--- config.mk ---
export PLATFORM = ihp-sg13g2
export DESIGN_NAME = fft_8p_frame_loader
export DESIGN_NICKNAME = d
export VERILOG_FILES = /design/src/rtl/fft_8p_frame_loader.sv
export SDC_FILE = /design/constraint.sdc
export NUM_CORES = 1
export LEC_CHECK = 0
export BUFFER_PORTS_ARGS = -buffer_cell sg13g2_buf_2
export CAP_MARGIN = 20
export CORE_MARGIN = 24
export CORE_UTILIZATION = 57
export CTS_CLUSTER_DIAMETER = 200
export DETAILED_ROUTE_END_ITERATION = 12
export GPL_ROUTABILITY_DRIVEN = 0
export GPL_TIMING_DRIVEN = 0
export PLACE_DENSITY = 0.82
export SETUP_SLACK_MARGIN = 0.15
export SLEW_MARGIN = 20
export SYNTH_ARGS = -nofsm -noshare
export SYNTH_HDL_FRONTEND = slang
export SYNTH_SLANG_ARGS = --single-unit
export TNS_END_PERCENT = 100
--- constraint.sdc ---
create_clock -name clk -period 1.7 [get_ports clk]
set_clock_uncertainty 0.2 [all_clocks]
set_input_delay 0.17 -clock clk [delete_from_list [all_inputs] [get_ports clk]]
set_output_delay 0.17 -clock clk [all_outputs]
set_load 0.03 [all_outputs]
--- src/rtl/fft_8p_frame_loader.sv ---
// fft_8p_frame_loader: assembles 8 streamed complex samples into a parallel frame for the FFT core
// and delays the frame strobe to qualify the FFT output bins.
module fft_8p_frame_loader #(
    parameter int DATA_WIDTH  = 16,
    parameter int N           = 8,
    parameter int FFT_LATENCY = 2
) (
    input  logic                                 clk,
    input  logic                                 arst_n,
    input  logic                                 s_valid,
    output logic                                 s_ready,
    input  logic signed [DATA_WIDTH-1:0]         s_real,
    input  logic signed [DATA_WIDTH-1:0]         s_imag,
    input  logic                                 s_last,
    input  logic                                 flush,
    output logic signed [N-1:0][DATA_WIDTH-1:0]  x_real,
    output logic signed [N-1:0][DATA_WIDTH-1:0]  x_imag,
    output logic                                 x_valid,
    output logic                                 fft_valid,
    output logic                                 err_len,
    output logic [15:0]                          frame_cnt
);
    typedef enum logic {ST_RESET, ST_FILL} state_t;
    state_t                        state_q, state_d;
    logic [2:0]                    idx_q, idx_d;
    logic [N-1:0][DATA_WIDTH-1:0]  br_q, br_d, bi_q, bi_d;
    logic [N-1:0][DATA_WIDTH-1:0]  xr_q, xr_d, xi_q, xi_d;
    logic                          xv_q, xv_d, err_q, err_d;
    logic [15:0]                   cnt_q, cnt_d;
    logic [FFT_LATENCY-1:0]        fv_q, fv_d;
    logic                          accept, last_slot;

    assign s_ready   = state_q == ST_FILL;
    assign accept    = s_valid && s_ready;
    assign last_slot = idx_q == 3'(N-1);

    always_comb begin
        state_d = ST_FILL;
        idx_d   = idx_q;
        br_d    = br_q;
        bi_d    = bi_q;
        xr_d    = xr_q;
        xi_d    = xi_q;
        xv_d    = 1'b0;
        err_d   = 1'b0;
        cnt_d   = cnt_q;
        fv_d    = FFT_LATENCY'({fv_q, xv_q});
        if (flush) begin
            idx_d = '0;
        end else if (accept) begin
            br_d[idx_q] = s_real;
            bi_d[idx_q] = s_imag;
            // the frame copy takes the buffer with the incoming 8th sample already merged in
            if (last_slot && s_last) begin
                xr_d  = br_d;
                xi_d  = bi_d;
                xv_d  = 1'b1;
                cnt_d = cnt_q + 16'd1;
                idx_d = '0;
            end else if (last_slot || s_last) begin
                err_d = 1'b1;
                idx_d = '0;
            end else begin
                idx_d = idx_q + 3'd1;
            end
        end
    end

    always_ff @(posedge clk or negedge arst_n) begin
        if (!arst_n) begin
            state_q <= ST_RESET;
            idx_q   <= '0;
            br_q    <= '0;
            bi_q    <= '0;
            xr_q    <= '0;
            xi_q    <= '0;
            xv_q    <= 1'b0;
            err_q   <= 1'b0;
            cnt_q   <= '0;
            fv_q    <= '0;
        end else begin
            state_q <= state_d;
            idx_q   <= idx_d;
            br_q    <= br_d;
            bi_q    <= bi_d;
            xr_q    <= xr_d;
            xi_q    <= xi_d;
            xv_q    <= xv_d;
            err_q   <= err_d;
            cnt_q   <= cnt_d;
            fv_q    <= fv_d;
        end
    end

    assign x_real    = xr_q;
    assign x_imag    = xi_q;
    assign x_valid   = xv_q;
    assign err_len   = err_q;
    assign frame_cnt = cnt_q;
    assign fft_valid = fv_q[FFT_LATENCY-1];
endmodule

--- ihp-sg13g2_excerpts/config.mk ---
# Excerpt of ihp-sg13g2/config.mk
# The design's config.mk overrides what is set with ?=.
export DONT_USE_CELLS += \
sg13g2_lgcp_1 \
sg13g2_sighold \
sg13g2_slgcp_1 \
sg13g2_dfrbp_2
export IO_PLACER_V ?= Metal2
export IO_PLACER_H ?= Metal3
export MIN_ROUTING_LAYER    ?= Metal2
export MAX_ROUTING_LAYER    ?= Metal5
--- ihp-sg13g2_excerpts/tech.lef ---
# Excerpt of ihp-sg13g2/lef/sg13g2_tech.lef
LAYER Metal1
  TYPE ROUTING ;
  DIRECTION HORIZONTAL ;
  PITCH 0.42 ;
  WIDTH 0.16 ;
END Metal1
LAYER Metal2
  TYPE ROUTING ;
  DIRECTION VERTICAL ;
  PITCH 0.48 ;
  WIDTH 0.20 ;
END Metal2
LAYER Metal3
  TYPE ROUTING ;
  DIRECTION HORIZONTAL ;
  PITCH 0.42 ;
  WIDTH 0.20 ;
END Metal3
LAYER Metal4
  TYPE ROUTING ;
  DIRECTION VERTICAL ;
  PITCH 0.48 ;
  WIDTH 0.20 ;
END Metal4
LAYER Metal5
  TYPE ROUTING ;
  DIRECTION HORIZONTAL ;
  PITCH 0.42 ;
  WIDTH 0.20 ;
END Metal5
# Excerpt of ihp-sg13g2/lef/sg13g2_stdcell.lef
SITE CoreSite
  CLASS CORE ;
  SIZE 0.48 BY 3.78 ;
END CoreSite
--- ihp-sg13g2_excerpts/setRC.tcl ---
# Excerpt of ihp-sg13g2/setRC.tcl
# Resistance in kohm and capacitance in pF, per um of wire. Final timing uses extracted values instead.
set_layer_rc -layer Metal2 -resistance 2.53519E-03 -capacitance 1.69121E-04
set_layer_rc -layer Metal3 -resistance 1.54329E-03 -capacitance 1.82832E-04
set_layer_rc -layer Metal4 -resistance 6.31424E-04 -capacitance 1.66454E-04
set_layer_rc -layer Metal5 -resistance 6.84051E-04 -capacitance 8.57431E-05
set_wire_rc -signal -resistance 2.07259E-03 -capacitance 1.73072E-04
set_wire_rc -clock -resistance 2.48603E-03 -capacitance 1.44812E-04
--- ihp-sg13g2_excerpts/cells.lib ---
/* An excerpt, not the whole library; the values are those that the flow read. Cells: for some kinds
   of gate, the type with the most total area after synthesis of run 1. It also covers part of the
   worst setup path after synthesis of run 1. Delay tables are given for some arcs of that path, cut
   to the rows and columns near its slews and loads. Of an arc's conditions, only those that set its
   delay on the path are kept. Everything else is left out. */
/* ihp-sg13g2/lib/sg13g2_stdcell_typ_1p20V_25C.lib */
library (sg13g2_stdcell_typ_1p20V_25C) {
  delay_model : table_lookup;
  capacitive_load_unit (1,pf);
  leakage_power_unit : "1pW";
  time_unit : "1ns";
  voltage_unit : "1V";
  input_threshold_pct_fall : 50;
  input_threshold_pct_rise : 50;
  nom_temperature : 25;
  nom_voltage : 1.2;
  output_threshold_pct_fall : 50;
  output_threshold_pct_rise : 50;
  slew_lower_threshold_pct_fall : 20;
  slew_lower_threshold_pct_rise : 20;
  slew_upper_threshold_pct_fall : 80;
  slew_upper_threshold_pct_rise : 80;
  operating_conditions (sg13g2_stdcell_typ_1p20V_25C) {
    process : 1;
    temperature : 25;
    voltage : 1.2;
  }
  lu_table_template (TIMING_DELAY_7x7ds1) {
    variable_1 : input_net_transition;
    variable_2 : total_output_net_capacitance;
  }
  cell (sg13g2_a21oi_1) {
    area : 9.072;
    cell_leakage_power : 114.477;
    pin (Y) {
      direction : "output";
      function : "!((A1*A2)+B1)";
    }
    pin (A1) {
      direction : "input";
      capacitance : 0.00301392;
    }
    pin (A2) {
      direction : "input";
      capacitance : 0.00304949;
    }
    pin (B1) {
      direction : "input";
      capacitance : 0.00287829;
    }
  }
  cell (sg13g2_buf_8) {
    area : 23.5872;
    cell_leakage_power : 692.69;
    pin (X) {
      direction : "output";
      function : "A";
      timing () {
        related_pin : "A";
        timing_sense : positive_unate;
        timing_type : combinational;
        cell_fall (TIMING_DELAY_7x7ds1) {
          index_1 ("0.0186, 0.0966, 0.174");
          index_2 ("0.001, 0.1872");
          values ( \
            "0.0630408, 0.128584", \
            "0.100198, 0.166951", \
            "0.124937, 0.193854" \
          );
        }
      }
    }
    pin (A) {
      direction : "input";
      capacitance : 0.00856578;
    }
  }
  cell (sg13g2_dfrbpq_1) {
    area : 48.9888;
    cell_leakage_power : 510.516;
    pin (Q) {
      direction : "output";
      function : "IQ";
      timing () {
        related_pin : "CLK";
        timing_sense : non_unate;
        timing_type : rising_edge;
        cell_rise (TIMING_DELAY_7x7ds1) {
          index_1 ("0.0186, 0.0966");
          index_2 ("0.001, 0.0234, 0.039");
          values ( \
            "0.156312, 0.221556, 0.264872", \
            "0.193883, 0.259702, 0.303134" \
          );
        }
      }
    }
    pin (CLK) {
      direction : "input";
      capacitance : 0.00276968;
    }
    pin (D) {
      direction : "input";
      capacitance : 0.00141962;
    }
    pin (RESET_B) {
      direction : "input";
      capacitance : 0.00508666;
    }
    ff (IQ,IQN) {
      clear : "RESET_B'";
      clocked_on : "CLK";
      next_state : "D";
    }
  }
  cell (sg13g2_inv_4) {
    area : 10.8864;
    pin (Y) {
      direction : "output";
      function : "!(A)";
      timing () {
        related_pin : "A";
        timing_sense : negative_unate;
        timing_type : combinational;
        cell_rise (TIMING_DELAY_7x7ds1) {
          index_1 ("0.0186, 0.0966");
          index_2 ("0.001, 0.0936");
          values ( \
            "0.01671, 0.0844096", \
            "0.031066, 0.126824" \
          );
        }
      }
    }
    pin (A) {
      direction : "input";
      capacitance : 0.0112211;
    }
  }
  cell (sg13g2_mux2_1) {
    area : 18.144;
    cell_leakage_power : 246.339;
    pin (X) {
      direction : "output";
      function : "(!S*A0)+(S*A1)";
      timing () {
        related_pin : "S";
        timing_sense : negative_unate;
        timing_type : combinational;
        when : "(A0 * !A1)";
        cell_fall (TIMING_DELAY_7x7ds1) {
          index_1 ("0.0186, 0.0966");
          index_2 ("0.001, 0.0234");
          values ( \
            "0.138607, 0.204684", \
            "0.171992, 0.237997" \
          );
        }
      }
    }
    pin (A0) {
      direction : "input";
      capacitance : 0.00278055;
    }
    pin (A1) {
      direction : "input";
      capacitance : 0.00288461;
    }
    pin (S) {
      direction : "input";
      capacitance : 0.00505031;
    }
  }
  cell (sg13g2_nand3b_1) {
    area : 12.7008;
    pin (Y) {
      direction : "output";
      function : "!(!A_N*B*C)";
      timing () {
        related_pin : "C";
        timing_sense : negative_unate;
        timing_type : combinational;
        cell_fall (TIMING_DELAY_7x7ds1) {
          index_1 ("0.0966, 0.174, 0.3294");
          index_2 ("0.001, 0.0234, 0.039");
          values ( \
            "0.0852217, 0.226951, 0.320666", \
            "0.10193, 0.253028, 0.347963", \
            "0.125252, 0.297875, 0.3982" \
          );
        }
      }
    }
    pin (A_N) {
      direction : "input";
      capacitance : 0.00222256;
    }
    pin (B) {
      direction : "input";
      capacitance : 0.00297309;
    }
    pin (C) {
      direction : "input";
      capacitance : 0.00298984;
    }
  }
  cell (sg13g2_or2_1) {
    area : 9.072;
    pin (X) {
      direction : "output";
      function : "(A+B)";
      timing () {
        related_pin : "A";
        timing_sense : positive_unate;
        timing_type : combinational;
        cell_fall (TIMING_DELAY_7x7ds1) {
          index_1 ("0.0186, 0.0966, 0.174");
          index_2 ("0.001, 0.0234, 0.039");
          values ( \
            "0.0927283, 0.157376, 0.193404", \
            "0.122088, 0.187558, 0.223618", \
            "0.142595, 0.209748, 0.246085" \
          );
        }
      }
    }
    pin (A) {
      direction : "input";
      capacitance : 0.00246875;
    }
    pin (B) {
      direction : "input";
      capacitance : 0.00229712;
    }
  }
}
Use of the excerpt's cells after synthesis of run 1
cells by type
  cell                           count  total area (um^2)
  dfrbpq_1                       504    24690.4
  mux2_1                         576    10450.9
  a21oi_1                        132    1197.5
  buf_8                          27     636.9
  nand3b_1                       2      25.4
  inv_4                          1      10.9
  or2_1                          1      9.1
  types not in the excerpt (21)  347    3184.3
  total                          1590   40205.3

Worst setup path after synthesis of run 1, arc by arc
Ideal clock, no wire load.

launch
  path kind = reg2reg
  clock arrival at the launching flip-flop = 0.0000 ns

arcs
  cell      pins      edge in and out  input slew (ns)  fanout  load capacitance (pF)  cell delay (ns)  output arrival (ns)
  dfrbpq_1  CLK to Q  rise to rise     0.0000           3       0.0362                 0.2480           0.2480
  nand3b_1  C to Y    rise to fall     0.1544           1       0.0022                 0.1059           0.3539
  buf_1     A to X    fall to fall     0.0565           3       0.0091                 0.0887           0.4426
  or2_1     A to X    fall to fall     0.0388           1       0.0084                 0.1218           0.5644
  buf_8     A to X    fall to fall     0.0459           8       0.0368                 0.0887           0.6532
  inv_4     A to Y    fall to rise     0.0301           1       0.0087                 0.0248           0.6780
  buf_8     A to X    rise to rise     0.0188           8       0.0493                 0.0748           0.7528
  buf_8     A to X    rise to rise     0.0377           8       0.0697                 0.0921           0.8449
  buf_8     A to X    rise to rise     0.0482           10      0.0510                 0.0899           0.9348
  mux2_1    S to X    rise to fall     0.0397           1       0.0014                 0.1489           1.0837

at the end point
  arrival = 1.0837 ns
  required time = 1.3776 ns
  setup slack = 0.2939 ns

==> results.md, run 1 <==
* Outcome: finished with violations
* Failing checks: max-fanout violations, negative setup slack
* Global route total overflow at 0
* CTS clk-pin slew, worst paths at roughly 0.02 ns
* Initial DRC Count at 1068
* # Taps at 0
* Die Height at approximately 310 µm
* Top_reg_cell synth: dfrbpq_1
* Wire per inst at 45.8 µm
* Vias/cell at approximately 7
* Fin crit period at 1.81 ns
* Number of synthesized register bits at approximately 500
* Count leader, synth: mux2_1
* Compound-Gate Fraction of Synth Area at 3.02%
* Final number of hold-violating endpoints at 0
* CP Launch Type: register
* Lkg Pwr at between 1500 and 2000 nW
* CP Data Required Time at roughly 1.8 ns
* Pins Over Slew Limit at 0
* Seq/Total Area, Yosys at 61.4%
* Initial antenna violation count at 0
* PD cells at 509 mW/mm²
* Crit path kind: register to register
* Die area at a little under 0.1 mm²
* Post-route DRC at 0
* Slew margin rel. at around nine tenths
* Clk Tree Root Cell: buf_8
* Synth-to-layout area growth at 37.4%
* Crit share post-route at 106%
* Worst Hold Launch: x_valid
* First-pass detailed-route iteration total at 5
* Reg2reg end: frame_cnt[14]
* Post-placement cell area at 0.0442 mm²
* FILL cells at roughly 2100
* Post-synthesis mux area share at 26.0%
* CTS Sinks at roughly 500
* Row count at between 60 and 70
* HP Class: register to register
* FMAX at between 500 and 600 MHz
* Worst setup margin at -0.109 ns
* Max-fanout violation count at 1
* Worst r2r path cells at 13
* Synth cell count leaders: mux2_1, dfrbpq_1, a21oi_1
* Post-Syn Area at between 0.04 and 0.05 mm²
* YS warnings at 1
* Die width at about 310 µm
* Setup TNS Final at -0.816 ns
* R2R Setup Slk at -0.11 ns
* GRT Resource Usage Total at about an eighth
* CTS Buf Count at 80
* Post-synth cell types at 28
* Hold depth at 0
* CTS tree: done
* Post-synthesis xor/xnor area fraction at less than 1%
* Layout Nets at 2331
* Endpoints failing setup at 11
* Largest family of logic cells by synthesized area: multiplexers
* Final Instance Area at 0.0552 mm²
* Total nets after synthesis at roughly 1600
* Global-route wire length before repair at about 140000 µm
* Cell taking the most area after synthesis: dfrbpq_1
* Top Ports at 313
* Vias in the first global route at ~16000
* H-tree depth at 4
* # diodes at 0
* Max rail drop VDD at about 11 mV
* Post-DP HPWL at 72900 µm
* # port buffers at 279
* Worst Path Arrival at approximately 1.9 ns
* Clock Tree Buf Depth at 3
* Starting Density at between 50% and 60%
* Max_cap viols at 0
* Synth area leaders: dfrbpq_1, mux2_1, a21oi_1
* Worst Path Max Fanout at 5
* DR vias at 15985
* Worst Hold End: fv_q[0]
* Antenna-violating nets left at 0
* Worst Max-Slew Pin Slew at approximately 0.28 ns
* Detailed Route WL at about 100000 µm
* Largest net degree at the start of global routing at 17
* Layout cell share with drive strength beyond 1 at between 30% and 40%
* Area share of the largest cell type after synthesis at 61.4%
* Cells after Synth at about 1600
* RSZ-0062 raised after global routing: yes
* Simple-gate share of the synthesized area at 3.71%
* Kind of end point of the critical path: register
* R2R Path Start: idx_q[2]
* Latest clock arrival within the worst-skew pair at about 0.4 ns
* Synth Area per Inst at 25.3 µm²
* CORE AREA at approximately 0.069 mm²
[per-layer routing]
| metal | routed length [µm] | part of all wire (%) | global-route usage, % | vias up |
|---|---|---|---|---|
| Metal5 | 19 | 0.018 | 0 | - |
| Metal4 | 5220 | 5.0 | 0.540 | 4 |
| Metal3 | 43800 | 42 | 19.7 | 525 |
| Metal2 | 55900 | 53 | 33.3 | 8100 |
| Metal1 | - | - | - | 7356 |
[stage by stage]
step / worst slack [ns] / instances / power (mW) / hold slack [ns] / util (%)
2_1_floorplan: 0.294 / 1590 / 17.2 / -0.0164 / -
3_3_place_gp: -4.86 / 1869 / 17.7 / -0.0154 / 61.7
3_5_place_dp: -0.764 / 2072 / 17.6 / -0.0158 / 63.9
4_1_cts: -0.000279 / 2255 / 27.9 / 0.0115 / 76.3
5_1_grt: -0.180 / 2293 / 28.6 / 0.0124 / 79.8
6_report: -0.109 / 2293 / 28.1 / 0.00665 / 79.8
[placed cells by master, fill, tap and decap left out, drive strengths merged]
cell / n
nor3: 4
a21oi: 132
dfrbpq: 504
nand2: 10
nand4: 6
or2: 1
or3: 1
mux2: 576
tiehi: 1
dlygate4sd3: 39
and3: 1
and2: 35
xnor2: 14
inv: 4
buf: 840
nor4: 2
nand3b: 2
o21ai: 2
nand2b: 1
xor2: 3
nor2b: 36
nand3: 6
nor2: 72
dlygate4sd2: 1
[worst max-delay path by stage]
stage | from | to | slack, ns
6_report | idx_q[2] | frame_cnt[14] | -0.11
5_1_grt | idx_q[2] | frame_cnt[7] | -0.18
4_1_cts | idx_q[2] | frame_cnt[14] | -0.0003
3_5_place_dp | idx_q[2] | x_real[24] | -0.76
3_3_place_gp | arst_n | x_imag[61] | -4.86
2_1_floorplan | s_ready | x_imag[16] | 0.29
[registers in the layout, indices dropped and copies added, names as in the netlist]
name / flops
x_imag: 128
x_real: 128
bi_q: 112
br_q: 112
frame_cnt: 16
idx_q: 3
fv_q: 2
err_len: 1
s_ready: 1
x_valid: 1
[report_power, final]
group / internal (mW) / switching (mW)
combinational: 0.527 / 0.543
clock: 6.88 / 3.60
sequential: 16.5 / 0.120
[critical path: stages (launching register included)]
cell	delay [ns]
dfrbpq_2	0.19
buf_8	0.07
buf_16	0.06
nand4_1	0.18
buf_1	0.12
buf_1	0.07
buf_1	0.07
buf_1	0.06
buf_1	0.06
buf_2	0.08
nor4_2	0.09
buf_2	0.14
nand4_1	0.15
xnor2_1	0.14
[timing repair]
item | in CTS | in global routing
setup endpoints to repair | 466 | 456
endpoints found under the hold margin | 209 | 0
pin swaps | 8 | 34
resized for setup | 423 | 211
hold buffers | 40 | 0
setup buffers | 63 | 38
[final cells by class]
| class | instances | area [µm²] | share of cell area (%) |
|---|---|---|---|
| plain buffers | 177 | 3670 | 6.64 |
| inverters | 4 | 36.3 | 0.0657 |
| flip-flops and latches | 504 | 24700 | 44.7 |
| multi-input cells | 904 | 14000 | 25.3 |
| tie cells | 1 | 7.26 | 0.0131 |
| clock buffers | 81 | 3650 | 6.61 |
| repair buffers | 622 | 9190 | 16.6 |
[logic make-up after synthesis]
| family | count (synthesis) |
|---|---|
| other cells | 1 |
| compound gates | 134 |
| flops | 504 |
| mux | 576 |
| xor+xnor | 17 |
| simple gates | 177 |
| buf+inv | 181 |
No activity file was read; power rests on OpenSTA's default activity.
==> run 2: changes to the inputs <==
Settings changed: CORE_ASPECT_RATIO set to 0.6.
==> run 2 against run 1 <==
The flow finishes with violations (max-fanout violations). Clock power about the same. Sequential share of layout area up 1.7 points. Worst setup slack better by 0.19 ns. Combinational power about the same. Via count down 3.0%. Fmax up 12%. Flip-flop and latch count unchanged. Worst hold slack better by 0.013 ns. Sequential power about the same. Critical path depth down 2. Routed wire length up 0.17%. Largest cell class unchanged. Highest routed layer unchanged.
==> results.md, run 2 (synthesis gave the netlist of run 1 again) <==
* DR vias at 15507 (-3.0%)
* # Taps at 0 (unchanged)
* Layout Nets at 2314 (-0.73%)
* CP max stage delay at 0.18 ns (about the same)
* Row count at 53 (-23%)
* Vias in the first global route at 16316 (+0.88%)
* Clock Tree Buf Depth at 3 (unchanged)
* Synth-to-layout area growth at 32.3%
* CTS Buf Count at 80 (unchanged)
* CP Data Required Time at 1.69 ns (-0.09 ns)
* Clk Tree Root Cell: buf_16
* Global-route wire length before repair at 144000 µm (+0.53%)
* Detailed Route WL at 105000 µm (+0.17%)
* Failing checks: max-fanout violations
* Max rail drop VDD at 13.5 mV (+28%)
* Worst setup margin at 0.0830 ns (+0.192 ns)
* Wire per inst at 46.2 µm (+0.92%)
* Die Height at 254 µm (-19%)
* CORE AREA at 0.0687 mm² (-0.83%)
* Metal3 WL post-DR at 48100 µm (+9.9%)
* # port buffers at 279 (unchanged)
* Critical Path Slowest Stage Cell: dfrbpq_2
* Pins Over Slew Limit at 0 (unchanged)
* PD cells at 530 mW/mm² (+4.0%)
* FMAX at 618 MHz (+12%)
* Worst Path Max Fanout at 6 (+1)
* Crit path kind: register to register
* Initial DRC Count at 808 (-24%)
* CP Launch Type: register
* Layout cell share with drive strength beyond 1 at 28.0% (-4.1 points)
* Final number of hold-violating endpoints at 0 (unchanged)
* GRT Resource Usage Total at 12.9% (-0.18 points)
* Die width at 391 µm (+25%)
* Fin crit period at 1.62 ns (-0.192 ns)
* CTS tree: done
* Largest net degree at the start of global routing at 17 (unchanged)
* Place WS at -0.792 ns (-0.0276 ns)
* HP Class: register to register
* Top Ports at 313 (unchanged)
* Post-DP HPWL at 75300 µm (+3.3%)
* Vias/cell at 6.81 (-2.3%)
* CTS Sinks at 504 (unchanged)
* H-tree depth at 4 (unchanged)
* CP cell instances: buf_8 -> buf_16 -> buf_1 -> nor2b_2 -> and2_1 -> buf_8 -> nor2b_2 -> buf_8 -> buf_16 -> buf_1 -> mux2_1
* Antenna-violating nets left at 0 (unchanged)
* Global route total overflow at 0 (unchanged)
* Most common cell after layout, fill and taps aside: mux2_1
* Kind of end point of the critical path: register
* First-pass detailed-route iteration total at 5 (unchanged)
* Latest clock arrival within the worst-skew pair at 0.31 ns (-0.09 ns)
* Worst Path Arrival at 1.61 ns (-0.28 ns)
* Starting Density at 58.6% (+0.48 points)
* Initial antenna violation count at 0 (unchanged)
* Lkg Pwr at 1570 nW (+0.78%)
* Max-fanout violation count at 1 (unchanged)
* Outcome: finished with violations
* CP most frequent cell: buf_8
* Max_cap viols at 0 (unchanged)
* Most frequent cells in the layout: mux2_1, dfrbpq_1, buf_2
* Fin util at 77.4% (-2.4 points)
* Metal2 wire length at 54200 µm (-3.2%)
* Worst Max-Slew Pin Slew at 0.287 ns (+0.00702 ns)
* Metal4 Routed Length at 2810 µm (-46%)
* RSZ-0062 raised after global routing: yes
* CTS clk-pin slew, worst paths at 0.02 ns (about the same)
* Post-route DRC at 0 (unchanged)
* Die area at 0.0992 mm² (+0.85%)
* Slew margin rel. at 88.5% (-0.28 points)
* Overall Power at 28.2 mW (+0.12%)
* Crit share post-route at 95.1% (-11 points)
* Endpoints failing setup at 0 (-11)
* # diodes at 0 (unchanged)
==> run 2: cell types whose count changed in the layout (fill, tap and decap cells not counted), sizes merged <==
| cell | delta |
|---|---|
| buf | -12 |
| dlygate4sd3 | -4 |
| dlygate4sd2 | -1 |
==> run 2: metrics by stage <==
step | std cells | hold slack (ns) | setup TNS, ns | area, µm²
floorplan | 1590 | -0.0164 | 0 | 40200
global placement | 1869 | -0.0146 | -2336.24 | 42700
detailed placement | 2076 | -0.0113 | -151.02 | 44200
CTS | 2224 | 0.0102 | 0 | 50700
global route | 2276 | 0.0351 | 0 | 53200
finish | 2276 | 0.0194 | 0 | 53200
==> run 2: metal layers <==
| layer | GRT usage (%) | vias up | share of wire (%) |
|---|---|---|---|
| Metal3 | 22.0 | 344 | 46 |
| Metal5 | 0 | - | 0.028 |
| Metal2 | 29.9 | 7843 | 52 |
| Metal1 | - | 7317 | - |
| Metal4 | 0.296 | 3 | 2.7 |
==> run 2: cell type report <==
class,instances,area [µm²]
Timing Repair Buffer,605,7960
Sequential cell,504,24700
Multi-Input combinational cell,904,13700
Tie cell,1,7.26
Fill cell,2283,15500
Buffer,177,3130
Inverter,4,34.5
Clock buffer,81,3670
==> run 2: timing repair <==
item | 4_1_cts | 5_1_grt
hold endpoints to repair | 37 | 0
setup buffers | 32 | 52
pin swaps | 8 | 13
endpoints found under the setup margin | 473 | 430
gates resized for setup | 280 | 184
hold buffers | 35 | 0
==> run 2: worst paths after layout <==
check                              start  slack [ns]  cells past startpoint    endpoint
worst max register to register  idx_q[1]        0.08                     11    bi_q[23]
worst max-delay path            idx_q[1]        0.08                     11    bi_q[23]
worst min register to register   x_valid        0.02                      0     fv_q[0]
max in group asynchronous         arst_n        0.15                      6    bi_q[38]
min in group asynchronous         arst_n        0.27                      3  x_real[94]
worst min-delay path             x_valid        0.02                      0     fv_q[0]
==> run 2: power by group <==
part / internal [mW] / total, mW / switching [mW]
combinational: 0.491 / 1.04 / 0.544
clock: 6.92 / 10.5 / 3.63
sequential: 16.5 / 16.6 / 0.125
total: 23.9 / 28.2 / 4.29
==> run 2: worst max-delay path, delay by kind of cell (launching register included) <==
kind | cells | cell delay [ns]
simple gates | 3 | 0.33
mux | 1 | 0.18
buf+inv | 7 | 0.59
flops | 1 | 0.18
==> run 3: changes to the inputs <==
Settings changed: BUFFER_PORTS_ARGS -buffer_cell sg13g2_buf_2 to not set, CORE_UTILIZATION 57 to 61, DONT_BUFFER_PORTS set to 1.
==> run 3 against run 2 <==
The flow finishes with violations (max-fanout violations, negative setup slack). Register-to-register slack lost 0.13 ns. Worst hold slack improved by 0.0068 ns. Combinational power down 7%. Core utilization rose by 0.94 points. Sequential power about the same. First-iteration DRC count grew 13%. Count of clock-buffer cells in the layout stayed put. Non-clock buffer count shrank 364. Worst setup slack got worse by 0.13 ns. Final cell count fell by 16%. Fmax is 7.3% lower. Routed wire length fell by 6.4%. Critical path type unchanged.
==> results.md, run 3 (synthesis gave the netlist of run 1 again) <==
* Worst setup margin at -0.0436 ns (-0.127 ns)
* Clk Tree Root Cell: buf_16
* R2R Path Start: idx_q[2]
* Max rail drop VDD at 7.75 mV (-43%)
* Overall Power at 28.1 mW (-0.29%)
* PD cells at 561 mW/mm² (+5.9%)
* Crit path kind: register to register
* Worst Max-Slew Pin Slew at 0.892 ns (+0.604 ns)
* Synth-to-layout area growth at 24.5%
* Max-fanout violation count at 4 (+3)
* CP Launch Type: register
* CTS Buf Count at 80 (unchanged)
* Place WS at -0.797 ns (-0.00513 ns)
* CTS clk-pin slew, worst paths at 0.03 ns (about the same)
* # port buffers at 0 (-100%)
* Slew margin rel. at 64.4% (-24 points)
* Layout Nets at 1950 (-16%)
* CP Data Required Time at 1.69 ns (about the same)
* Top Ports at 313 (unchanged)
* # diodes at 0 (unchanged)
* Detailed Route WL at 98400 µm (-6.4%)
* Endpoints failing setup at 23 (+23)
* Starting Density at 63.0% (+4.4 points)
* Lkg Pwr at 1430 nW (-9.2%)
* Setup TNS Final at -0.253 ns (-0.253 ns)
* Fin crit period at 1.74 ns (+0.127 ns)
* Outcome: finished with violations
* Worst Path Max Fanout at 8 (+2)
* Initial DRC Count at 911 (+13%)
* CP cell instances: buf_8 -> buf_16 -> nand4_1 -> buf_1 -> buf_1 -> buf_1 -> buf_1 -> buf_2 -> buf_8 -> nor4_2 -> buf_4 -> nand4_1 -> xnor2_1
* Die area at 0.0937 mm² (-5.6%)
* First-pass detailed-route iteration total at 5 (unchanged)
* Post-DP HPWL at 68700 µm (-8.8%)
* Post-route DRC at 0 (unchanged)
* Max_cap viols at 0 (unchanged)
* Critical Path Slowest Stage Cell: dfrbpq_2
* Failing checks: max-fanout violations, negative setup slack
* CP most frequent cell: buf_1
* CTS Sinks at 504 (unchanged)
* GRT Resource Usage Total at 13.0% (+0.14 points)
* Wire per inst at 51.4 µm (+11%)
* Worst Path Arrival at 1.74 ns (+0.13 ns)
* HP Class: input pin to async pin
* Initial antenna violation count at 0 (unchanged)
* Most common cell after layout, fill and taps aside: mux2_1
* Critical path origin: idx_q[2]
* Die Height at 247 µm (-2.7%)
* Pins Over Slew Limit at 0 (unchanged)
* RSZ-0062 raised after global routing: yes
* Die width at 379 µm (-2.9%)
* DR vias at 13933 (-10%)
* Layout cell share with drive strength beyond 1 at 18.8% (-9.2 points)
* Vias/cell at 7.29 (+7.0%)
* Final number of hold-violating endpoints at 0 (unchanged)
* Row count at 51 (-3.8%)
* Global route total overflow at 0 (unchanged)
* Latest clock arrival within the worst-skew pair at 0.32 ns (about the same)
* Kind of end point of the critical path: register
* Antenna-violating nets left at 0 (unchanged)
* Most frequent cells in the layout: mux2_1, dfrbpq_1, buf_16
* Hold slack at 0.0262 ns (+0.00677 ns)
* Vias in the first global route at 14754 (-9.6%)
* Largest net degree at the start of global routing at 497 (+480)
* H-tree depth at 4 (unchanged)
* CORE AREA at 0.0638 mm² (-7.0%)
* FMAX at 574 MHz (-7.3%)
* CP max stage delay at 0.19 ns (about the same)
* # Taps at 0 (unchanged)
* CTS tree: done
* Clock Tree Buf Depth at 3 (unchanged)
* Global-route wire length before repair at 135000 µm (-6.1%)
* Crit share post-route at 103% (+7.4 points)
* Worst r2r path cells at 13 (+2)
## run 3: layer usage
layer   global-route usage, %  wire (µm)  vias to the layer above
Metal4                  0.234       2030                        4
Metal1                      -          -                     6562
Metal3                   22.4      46200                      273
Metal2                   30.1      50100                     7094
Metal5                      0         15                        -
## run 3: layout make-up
type | count | area, µm²
inverter | 4 | 38.1
sequential | 504 | 24700
timing repair buffer | 241 | 4840
multi-input combinational | 904 | 13600
clock buffer | 81 | 3670
fill | 2022 | 13800
buffer | 177 | 3160
tie | 1 | 7.26
## run 3: repair_timing
action	CTS	global route
setup buffers	39	43
gates resized for setup	283	173
endpoints found under the hold margin	45	2
hold buffers	35	2
endpoints found under the setup margin	477	857
gates cloned	0	2
pin swaps	7	10
## run 3: critical path: cells and delay by family, from the launching register on
family	cells	cell delay, ns
XOR/XNOR	1	0.12
buffers and inverters	9	0.79
AND/OR/NAND/NOR	3	0.33
flip-flops	1	0.19
## run 3: stage by stage
step | area, µm² | std cells | utilization, %
after floorplan | 40200 | 1590 | -
after global placement | 40200 | 1590 | 63.0
after detailed placement | 41100 | 1708 | 64.3
after CTS | 47700 | 1863 | 74.7
after global routing | 50100 | 1912 | 78.4
final | 50100 | 1912 | 78.4
## run 3: path summary, 6_finish.rpt
kind                            endpoint  slack, ns
setup / recovery           frame_cnt[14]      -0.04
hold / removal                   br_q[5]       0.03
setup reg to reg           frame_cnt[14]      -0.04
hold reg to reg                  fv_q[0]       0.11
max in group asynchronous       bi_q[25]       0.60
min in group clk             x_real[103]       0.05
## run 3: power by group
group | internal (mW) | switching, mW
sequential | 16.5 | 0.121
combinational | 0.470 | 0.495
clock | 6.92 | 3.61
